==> config.mk <==
export PLATFORM = ihp-sg13g2
export DESIGN_NAME = mem_port_arbiter
export DESIGN_NICKNAME = d
export VERILOG_FILES = /design/src/rtl/mem_port_arbiter_pkg.sv /design/src/rtl/mem_port_arbiter_rr_picker.sv /design/src/rtl/mem_port_arbiter.sv
export SDC_FILE = /design/constraint.sdc
export NUM_CORES = 1
export LEC_CHECK = 0
export BUFFER_PORTS_ARGS = -buffer_cell sg13g2_buf_2
export CORE_MARGIN = 25
export CORE_UTILIZATION = 55
export CTS_CLUSTER_SIZE = 4
export DETAILED_ROUTE_END_ITERATION = 10
export GPL_ROUTABILITY_DRIVEN = 0
export PLACE_DENSITY = 0.85
export RECOVER_POWER = 100
export SETUP_SLACK_MARGIN = 0.4
export SYNTH_ARGS = -nofsm -noshare
export SYNTH_HDL_FRONTEND = slang
export SYNTH_SLANG_ARGS = --single-unit
==> constraint.sdc <==
create_clock -name clk -period 3.8 [get_ports clk]
set_input_delay 0 -clock clk [delete_from_list [all_inputs] [get_ports clk]]
set_output_delay 0 -clock clk [all_outputs]
set_load 0.02 [all_outputs]
==> src/rtl/mem_port_arbiter_pkg.sv <==
// Shared types and constants for the Memory data-port-B arbiter.
// Data width follows `DATA_WIDTH when the build provides it, else 32.
`ifndef DATA_WIDTH
`define DATA_WIDTH 32
`endif

package mem_arb_pkg;

  localparam int DW       = `DATA_WIDTH;
  localparam int AW       = 32;
  localparam int LAT_W    = 2;   // holds READ_LATENCY-1 for latencies 1..4
  localparam int STARVE_W = 8;   // holds STARVE_LIMIT up to 255

  typedef enum logic [1:0] {
    IDLE    = 2'd0,
    ACCESS  = 2'd1,
    RD_WAIT = 2'd2
  } state_t;

  typedef enum logic [1:0] {
    OWN_NONE = 2'd0,
    OWN_CPU  = 2'd1,
    OWN_LDR  = 2'd2
  } owner_t;

endpackage

==> src/rtl/mem_port_arbiter_rr_picker.sv <==
// Two-way round-robin picker (CPU vs loader) with loader burst lock and a
// starvation counter that forces a CPU grant after STARVE_LIMIT locked loader grants.
module rr_picker
  import mem_arb_pkg::*;
#(
  parameter int STARVE_LIMIT = 8
) (
  input  logic   clk,
  input  logic   reset,
  input  logic   cpu_req_i,
  input  logic   ldr_req_i,
  input  logic   ldr_lock_i,
  input  logic   pick_i,
  output owner_t grant_o,
  output owner_t last_owner_o
);

  localparam logic [STARVE_W-1:0] LIMIT = STARVE_W'(STARVE_LIMIT);

  owner_t              last_q, last_d;
  logic [STARVE_W-1:0] starve_q, starve_d;

  always_comb begin
    grant_o = OWN_NONE;
    if (cpu_req_i && ldr_req_i) grant_o = (last_q == OWN_CPU) ? OWN_LDR : OWN_CPU;
    else if (cpu_req_i)         grant_o = OWN_CPU;
    else if (ldr_req_i)         grant_o = OWN_LDR;
    // A locked loader burst keeps the port until the CPU has waited long enough.
    if (last_q == OWN_LDR && ldr_lock_i && ldr_req_i)
      grant_o = (cpu_req_i && starve_q == LIMIT) ? OWN_CPU : OWN_LDR;
  end

  always_comb begin
    last_d   = last_q;
    starve_d = starve_q;
    if (pick_i && grant_o != OWN_NONE) last_d = grant_o;
    if (!ldr_lock_i)
      starve_d = '0;
    else if (pick_i && grant_o == OWN_CPU)
      starve_d = '0;
    else if (pick_i && grant_o == OWN_LDR && cpu_req_i && starve_q != '1)
      starve_d = starve_q + 1'b1;
  end

  always_ff @(posedge clk or negedge reset) begin
    if (!reset) begin
      last_q   <= OWN_CPU;
      starve_q <= '0;
    end else begin
      last_q   <= last_d;
      starve_q <= starve_d;
    end
  end

  assign last_owner_o = last_d;

endmodule

==> src/rtl/mem_port_arbiter.sv <==
// Serializes CPU and UART-loader transactions onto Memory data port B.
// Optional MMIO_WRITE_GUARD_EN: suppresses loader writes to MMIO and flags them on LdrErr.
module mem_port_arbiter
  import mem_arb_pkg::*;
#(
  parameter int READ_LATENCY = 1,
  parameter int STARVE_LIMIT = 8
) (
  input  logic          clk,
  input  logic          reset,
  input  logic          CpuReq,
  input  logic          CpuWe,
  input  logic [AW-1:0] CpuAddr,
  input  logic [DW-1:0] CpuWData,
  output logic          CpuAck,
  output logic [DW-1:0] CpuRData,
  input  logic          LdrReq,
  input  logic          LdrWe,
  input  logic [AW-1:0] LdrAddr,
  input  logic [DW-1:0] LdrWData,
  output logic          LdrAck,
  output logic [DW-1:0] LdrRData,
  input  logic          LdrLock,
  output logic          LdrErr,
  output logic [AW-1:0] AddressB,
  output logic [DW-1:0] WriteData,
  output logic          EnableWriteB,
  input  logic [DW-1:0] ReadDataB,
  input  logic          IsMMIO,
  output logic          Busy,
  output logic [1:0]    GrantOwner
);

  localparam logic [LAT_W-1:0] LAT_LOAD = LAT_W'(READ_LATENCY - 1);

  state_t          state_q;
  owner_t          owner_q;
  logic            we_q;
  logic [LAT_W-1:0] cnt_q;
  logic [AW-1:0]   addr_q;
  logic [DW-1:0]   wdata_q, cpu_rdata_q, ldr_rdata_q;
  logic            wr_stb_q, cpu_ack_q, ldr_ack_q, busy_q;

  owner_t          grant;
  owner_t          unused_last_owner;
  logic            sel_we;
  logic [AW-1:0]   sel_addr;
  logic [DW-1:0]   sel_wdata;

  rr_picker #(.STARVE_LIMIT(STARVE_LIMIT)) u_picker (
    .clk          (clk),
    .reset        (reset),
    .cpu_req_i    (CpuReq),
    .ldr_req_i    (LdrReq),
    .ldr_lock_i   (LdrLock),
    .pick_i       (state_q == IDLE),
    .grant_o      (grant),
    .last_owner_o (unused_last_owner)
  );

  assign sel_we    = (grant == OWN_CPU) ? CpuWe    : LdrWe;
  assign sel_addr  = (grant == OWN_CPU) ? CpuAddr  : LdrAddr;
  assign sel_wdata = (grant == OWN_CPU) ? CpuWData : LdrWData;

  always_ff @(posedge clk or negedge reset) begin
    if (!reset) begin
      state_q     <= IDLE;
      owner_q     <= OWN_NONE;
      we_q        <= 1'b0;
      cnt_q       <= '0;
      addr_q      <= '0;
      wdata_q     <= '0;
      cpu_rdata_q <= '0;
      ldr_rdata_q <= '0;
      wr_stb_q    <= 1'b0;
      cpu_ack_q   <= 1'b0;
      ldr_ack_q   <= 1'b0;
      busy_q      <= 1'b0;
    end else begin
      wr_stb_q  <= 1'b0;
      cpu_ack_q <= 1'b0;
      ldr_ack_q <= 1'b0;
      case (state_q)
        IDLE: begin
          if (grant != OWN_NONE) begin
            state_q <= ACCESS;
            owner_q <= grant;
            busy_q  <= 1'b1;
            addr_q  <= sel_addr;
            we_q    <= sel_we;
            // Outputs are registered, so the write strobe and ack land in the ACCESS cycle.
            if (sel_we) begin
              wdata_q   <= sel_wdata;
              wr_stb_q  <= 1'b1;
              cpu_ack_q <= (grant == OWN_CPU);
              ldr_ack_q <= (grant == OWN_LDR);
            end
          end
        end
        ACCESS: begin
          if (we_q) begin
            state_q <= IDLE;
            owner_q <= OWN_NONE;
            busy_q  <= 1'b0;
          end else begin
            state_q   <= RD_WAIT;
            cnt_q     <= LAT_LOAD;
            cpu_ack_q <= (LAT_LOAD == '0) && (owner_q == OWN_CPU);
            ldr_ack_q <= (LAT_LOAD == '0) && (owner_q == OWN_LDR);
          end
        end
        RD_WAIT: begin
          if (cnt_q == '0) begin
            state_q <= IDLE;
            owner_q <= OWN_NONE;
            busy_q  <= 1'b0;
            if (owner_q == OWN_CPU) cpu_rdata_q <= ReadDataB;
            else                    ldr_rdata_q <= ReadDataB;
          end else begin
            cnt_q     <= cnt_q - 1'b1;
            cpu_ack_q <= (cnt_q == LAT_W'(1)) && (owner_q == OWN_CPU);
            ldr_ack_q <= (cnt_q == LAT_W'(1)) && (owner_q == OWN_LDR);
          end
        end
        default: begin
          state_q <= IDLE;
          owner_q <= OWN_NONE;
          busy_q  <= 1'b0;
        end
      endcase
    end
  end

  assign AddressB   = addr_q;
  assign WriteData  = wdata_q;
  assign Busy       = busy_q;
  assign GrantOwner = owner_q;
  assign CpuAck     = cpu_ack_q;
  assign LdrAck     = ldr_ack_q;
  // During the read ack cycle the memory data is passed straight through;
  // the registered copy holds it until the next read by that requester.
  assign CpuRData   = (cpu_ack_q && !we_q) ? ReadDataB : cpu_rdata_q;
  assign LdrRData   = (ldr_ack_q && !we_q) ? ReadDataB : ldr_rdata_q;

`ifdef MMIO_WRITE_GUARD_EN
  logic wr_block;
  assign wr_block     = wr_stb_q && (owner_q == OWN_LDR) && IsMMIO;
  assign EnableWriteB = wr_stb_q && !wr_block;
  assign LdrErr       = wr_block;
`else
  logic unused_mmio;
  assign unused_mmio  = IsMMIO;
  assign EnableWriteB = wr_stb_q;
  assign LdrErr       = 1'b0;
`endif

endmodule

==> metrics.txt, run 1 <==
input/output buffers=300; DRT iter0 DRCs=744; DPL Wire Length=about 26 mm; htree depth=5; Metal3 WL=16.6 mm; Nets=roughly 1300; most frequent cells in the layout=205 x buf_1, 194 x mux2_1, 166 x dlygate4sd3_1; Slew @ Worst Pin=around 0.43 ns; Worst Slack Setup Final=1.44 ns; initial antenna violation count=0; synthesized flop and latch total=about 150; Pint=between 5 and 6 mW; Crit Path Category=reg2reg; via/cell ratio=6.34; Die Wd=206 µm; I/O pins=303; Post-DRT Antenna Nets=0; violated checks=fanout limit; Synth top area share=between 50 and 60%; clk_skew=~0.02 ns; CTS Hold Buffers Added=approximately 170; leak pwr=436 nW; Syn-to-layout area delta=50.7%; synth top area cells=dfrbpq_1 55%, mux2_1 26%, a221oi_1 3.9%, inv_1 3.1%, nor3_1 2.4%; R2R setup slack=approximately 1.4 ns; synthesized netlist cell count=615; WL Metal2=23.0 mm; CP max stage delay=approximately 0.45 ns; vias in the first global route=approximately 7500; Cell Chain, Critical Path=and3_1 > o21ai_1 > o21ai_1 > buf_1 > buf_1 > buf_1 > nor3_1 > a221oi_1 > dlygate4sd3_1; largest net degree at the start of global routing=17; clock tree buffer depth=3; post-synthesis area per instance=roughly 22 µm²; Sink Count=about 150; distinct cell type count after synthesis=27; # DRC=0; synth warn=1; Post-Syn Nets=783; share of cells above drive strength 1=a little under a fifth; Worst Path Required=a little over 4 ns; total die area=about 42000 µm²; unrepaired setup endpoints after global routing=false; Metal4 wire len=roughly 3.5 mm; max-fanout violation count=1; Seq/Total Area, Yosys=~55%; commonest non-fill, non-tap cell in the layout=buf_1; Initial Utilization=between 50% and 60%; 1st-pass router iterations=4; cell taking the most area after synthesis=dfrbpq_1; dpl ws=roughly 2.1 ns; uppermost layer routed=Metal5; mapped cell area=13400 µm²; Logic pwr share=roughly a third; setup violators final=0; CTS Buf Count=between 40 and 50; fin crit share=~62%; worst-skew pair later-pin latency=0.37 ns; Tapcells=0; Final Power=slightly above 8 mW; CP max-delay cell=dlygate4sd3_1; final hold violations=0; relative slew slack=just over 80%; fmax=roughly 420 MHz; row count=40; Post CTS Setup Buffer Count=0; Worst-path clk slew=roughly 0.030 ns; Clock Power Share=around 23%; Root Buffer=buf_8; most frequent CP cell=buf_1; Antenna Cells=0; Max IR drop VDD=4950 µV; crit start category=flip-flop; Sw Pwr=between 2 and 2.5 mW; max cap viols=0; Switching Fraction=28.4%; Fin Setup TNS=0 ns; Final Slew Violations=0; Die Height=just over 200 µm; # resized after CTS=0; status=finished, violations left; sequential share of power=42.2%; final WL=43.2 mm; min Tclk post-route=about 2.4 ns; global-route wire length before repair=between 60 and 70 mm; Crit. End Element=flip-flop; Max FO, Critical Path=8; Hold Path Class=in2reg; DR WL/cell=~37 µm; core area=between 20000 and 25000 µm²; crit path DAT=about 2.6 ns; total grt overflow=0; Vias=7413; all-layer global routing usage=a little over an eighth; CTS tree=built; PD cells=402 nW/µm²
[kinds of logic (layout without fill, tap and decap cells)]
| logic type | Yosys count | in the layout | share of synthesized area (%) |
|---|---|---|---|
| buf+inv | 120 | 674 | 6.86 |
| flops | 149 | 149 | 54.6 |
| compound gates | 61 | 61 | 5.83 |
| simple gates | 90 | 90 | 6.27 |
| other cells | 1 | 1 | 0.0543 |
| mux | 194 | 194 | 26.3 |
[layer usage]
layer / vias to the layer above / global-route usage, %
Metal1: 3391 / -
Metal2: 3570 / 36.0
Metal3: 450 / 17.9
Metal4: 2 / 1.31
Metal5: - / 0
[stage by stage]
step / utilization (%) / hold slack (ns) / instances / cell area [µm²]
after CTS: 86.9 / 0.0187 / 1169 / 20400
after global placement: 68.7 / 0.179 / 943 / 16100
after floorplan: - / 0.0970 / 615 / 13400
final: 85.9 / 0.0749 / 1169 / 20100
after global routing: 85.9 / 0.0953 / 1169 / 20100
after detailed placement: 68.7 / 0.184 / 943 / 16100
[flip-flops by register name (all words and copies together), names as in the netlist]
name,flops
cnt_q,2
we_q,1
u_picker.last_q,2
EnableWriteB,1
cpu_rdata_q,32
WriteData,32
AddressB,32
LdrAck,1
u_picker.starve_q,8
Busy,1
CpuAck,1
ldr_rdata_q,32
state_q,2
GrantOwner,2
[power groups by stage]
stage / sequential (mW) / clock (mW) / combinational (mW)
global route: 3.46 / 1.90 / 3.03
CTS: 3.38 / 1.81 / 2.90
floorplan: 3.50 / 0 / 1.46
detailed placement: 3.38 / 0 / 2.52
global placement: 3.36 / 0 / 2.48
finish: 3.41 / 1.83 / 2.86
[critical path: cells and delay by family, from the launching register on]
family	cells	cell delay (ns)
compound gates	3	0.56
buf+inv	4	1.22
flops	1	0.22
simple gates	2	0.26
[path summary, 6_finish.rpt]
path                                                     start                                to  cells past startpoint
max in group asynchronous                                reset       ldr_rdata_q[19]$_DFFE_PN0P_                      7
worst max register to register  u_picker.last_q[1]$_DFFE_PN0P_         WriteData[25]$_DFFE_PN0P_                      9
worst min register to register      cpu_rdata_q[5]$_DFFE_PN0P_        cpu_rdata_q[5]$_DFFE_PN0P_                      1
min in group asynchronous                                reset  u_picker.starve_q[7]$_DFFE_PN0P_                      2
worst min-delay path                                    CpuReq  u_picker.starve_q[7]$_DFFE_PN0P_                      4
worst max-delay path            u_picker.last_q[1]$_DFFE_PN0P_         WriteData[25]$_DFFE_PN0P_                      9
[area by class of cell]
class,count,area [µm²]
inverter,78,430
clock buffer,49,1500
timing repair buffer,536,5700
multi-input combinational,345,5130
tie,1,7.26
sequential,149,7300
fill,692,3310
clock inverter,11,59.9
[synth_stat cells]
master / instances
mux2_1: 194
dfrbpq_1: 149
inv_1: 77
a221oi_1: 36
nor3_1: 36
buf_1: 16
buf_2: 13
nor2_1: 9
o21ai_1: 9
a21o_1: 8
a21oi_1: 8
nand2_1: 8
buf_8: 7
nor2b_1: 7
buf_4: 6
nand3_1: 6
nand2b_1: 5
and3_1: 4
nand4_1: 4
and2_1: 3
and4_1: 3
or2_1: 2
inv_4: 1
nand2b_2: 1
nor2_2: 1
nor3_2: 1
tielo: 1
Note: power is estimated with default switching activity, not from simulation.
==> run 2: changes to the inputs <==
--- a/config.mk
+++ b/config.mk
@@ -5,13 +5,14 @@
 export SDC_FILE = /design/constraint.sdc
 export NUM_CORES = 1
 export LEC_CHECK = 0
+export ABC_AREA = 1
 export BUFFER_PORTS_ARGS = -buffer_cell sg13g2_buf_2
 export CORE_MARGIN = 25
-export CORE_UTILIZATION = 55
+export CORE_UTILIZATION = 46
 export CTS_CLUSTER_SIZE = 4
 export DETAILED_ROUTE_END_ITERATION = 10
 export GPL_ROUTABILITY_DRIVEN = 0
-export PLACE_DENSITY = 0.85
+export PLACE_DENSITY = 0.75
 export RECOVER_POWER = 100
 export SETUP_SLACK_MARGIN = 0.4
 export SYNTH_ARGS = -nofsm -noshare
==> constraint.sdc (replaced) <==
create_clock -name clk -period 2.1 [get_ports clk]
set_input_delay 0 -clock clk [delete_from_list [all_inputs] [get_ports clk]]
set_output_delay 0 -clock clk [all_outputs]
set_load 0.02 [all_outputs]
==> run 2 against run 1 <==
  * The flow still finishes with violations (fanout limit)
  * Clock power increased by 78%
  * Synthesized cell count up 53%
  * Utilization down 15 points
  * Worst hold slack better by 0.0025 ns
  * Sequential cell count did not move
==> metrics.txt, run 2 <==
Nets=between 1500 and 2000; status=finished, violations left; total grt overflow=0; worst-skew pair later-pin latency=0.37 ns; CTS Buf Count=49; via/cell ratio=about 6; most frequent cells in the layout=306 x nand2_1, 250 x buf_1, 174 x buf_2; Placed Area=about 17000 µm²; uppermost layer routed=Metal4; CP max-delay cell=dlygate4sd3_1; # DRC=0; share of cells above drive strength 1=between 10% and 20%; Sink Count=149; post-synthesis area per instance=roughly 15 µm²; Switching Fraction=31.0%; global-route wire length before repair=about 65 mm; final hold violations=0; Final Slew Violations=0; WL Metal2=approximately 22 mm; final instance area=20800 µm²; violated checks=fanout limit; leak pwr=roughly 730 nW; I/O pins=303; Pint=roughly 9.4 mW; DRT iter0 DRCs=about 670; Logic pwr share=between 30% and 40%; most frequent cell after synthesis=nand2_1; Hold Path Origin=LdrWe; mapped cell area=approximately 14000 µm²; htree depth=5; max-fanout violation count=1; max cap viols=0; synthesized flop and latch total=149; initial antenna violation count=0; row count=45; DPL Wire Length=29.2 mm; ranking of synthesized cells by instance count=284 x nand2_1, 149 x dfrbpq_1, 135 x o21ai_1; Worst Setup SP=u_picker.last_q[1]$_DFFE_PN0P_; Metal4 wire len=slightly above 3 mm; Worst Path Required=2.34 ns; Fin Setup TNS=0 ns; cell taking the most area after synthesis=dfrbpq_1; Post-Syn Nets=about 1100; crit path DAT=roughly 2 ns; PD cells=about 650 nW/µm²; Clock Power Share=24.0%; Synth top area share=approximately 53%; clk_skew=0.00534 ns; Syn-to-layout area delta=49.7%; dpl ws=0.458 ns; vias in the first global route=around 9000; Synth Flop Type=dfrbpq_1; all-layer global routing usage=11.3%; Crit Path Category=reg2reg; Seq/Total Area, Yosys=between 50% and 60%; Worst Slack Setup Final=0.322 ns; CTS tree=built; distinct cell type count after synthesis=27; final WL=43.2 mm; Worst-path clk slew=0.03 ns; synthesized netlist cell count=roughly 940; input/output buffers=300; Fill cells=about 1400; Initial Utilization=between 40% and 50%; synth top area cells=dfrbpq_1 53%, nand2_1 15%, o21ai_1 8.8%, nand3_1 4.6%, inv_1 3.2%; Crit. End Element=flip-flop; Slew @ Worst Pin=0.355 ns; Crit path max-delay family=buffers and inverters; FF-to-FF Start=u_picker.last_q[1]$_DFFE_PN0P_; largest net degree at the start of global routing=17; setup violators final=0; relative slew slack=between 80% and 90%; Max FO, Critical Path=6; fin crit share=between 80% and 90%; core area=29500 µm²; synth warn=1; unrepaired setup endpoints after global routing=false; worst hold slack=0.0774 ns; min Tclk post-route=~1.8 ns; CP max stage delay=approximately 0.4 ns; Cell Chain, Critical Path=nand2_2 > nor2_1 > inv_1 > a21oi_2 > nand2_1 > buf_1 > inv_4 > buf_1 > nand2_1 > a22oi_1 > dlygate4sd3_1; sequential share of power=a little over two fifths; DR WL/cell=about 28 µm; Max IR drop VDD=11200 µV; Die Wd=224 µm; Vias=8916; Hold Path Class=in2reg; Root Buffer=buf_8; 1st-pass router iterations=5; crit start category=flip-flop; Post-DRT Antenna Nets=0; clock tree buffer depth=3; Tapcells=0; fmax=562 MHz; Sw Pwr=between 4 and 5 mW; total die area=between 50000 and 60000 µm²; Die Height=between 200 and 250 µm; Antenna Cells=0; Crit path buffers/inverters=5; Metal3 WL=around 18 mm; commonest non-fill, non-tap cell in the layout=nand2_1
[run 2: logic make-up (layout without fill, tap and decap cells)]
logic type	Yosys count	count (layout)	synth area share, %
simple gates	430	430	24.7
other cells	1	1	0.0523
flops	149	149	52.6
buf+inv	152	735	8.31
compound gates	211	211	14.4
[run 2: worst reg2reg max path, stage by stage (launching register included)]
cell and delay [ns]:
dfrbpq_1 0.21, nand2_2 0.06, nor2_1 0.15, inv_1 0.08, a21oi_2 0.11, nand2_1 0.11
buf_1 0.14, inv_4 0.06, buf_1 0.14, nand2_1 0.10, a22oi_1 0.12, dlygate4sd3_1 0.40
[run 2: path summary, 6_finish.rpt]
kind	endpoint	slack (ns)	cells past startpoint
max	AddressB[4]$_DFFE_PN0P_	0.32	11
min	WriteData[5]$_DFFE_PN0P_	0.08	5
max reg2reg	AddressB[4]$_DFFE_PN0P_	0.32	11
min reg2reg	cpu_rdata_q[16]$_DFFE_PN0P_	0.29	2
max in group asynchronous	ldr_rdata_q[6]$_DFFE_PN0P_	0.97	5
min in group asynchronous	WriteData[12]$_DFFE_PN0P_	0.34	2
[run 2: per-layer routing]
layer	track usage, %	vias to the layer above
Metal1	-	4339
Metal2	28.4	4145
Metal3	16.9	432
Metal4	1.08	0
Metal5	0	-
[run 2: repair_timing]
action	4_1_cts	5_1_grt
hold buffers	165	0
endpoints found under the setup margin	0	46
hold endpoints to repair	143	0
resized for setup	0	17
setup buffers	0	5
[run 2: area by class of cell]
| cell class | instances | area, µm² | share of cell area, % |
|---|---|---|---|
| clock buffers | 49 | 1500 | 7.24 |
| clock inverters | 11 | 59.9 | 0.288 |
| inverters | 85 | 472 | 2.27 |
| repair buffers | 590 | 6100 | 29.4 |
| flip-flops and latches | 149 | 7300 | 35.1 |
| multi-input cells | 641 | 5330 | 25.7 |
| tie cells | 1 | 7.26 | 0.0349 |
[run 2: power by group through the flow]
| stage | clock (mW) | sequential, mW | combinational (mW) |
|---|---|---|---|
| after global routing | 3.43 | 6.06 | 4.80 |
| after floorplan | 0 | 6.25 | 2.20 |
| after global placement | 0 | 5.98 | 4.18 |
| final | 3.26 | 5.98 | 4.37 |
| after detailed placement | 0 | 6.00 | 4.26 |
| after CTS | 3.28 | 5.98 | 4.57 |
[run 2: per-stage QoR]
stage	instances	util, %	power, mW
after floorplan	943	-	8.46
after detailed placement	1296	57.0	10.3
after global placement	1296	57.0	10.2
final	1526	70.5	13.6
after global routing	1526	70.5	14.3
after CTS	1521	71.4	13.8
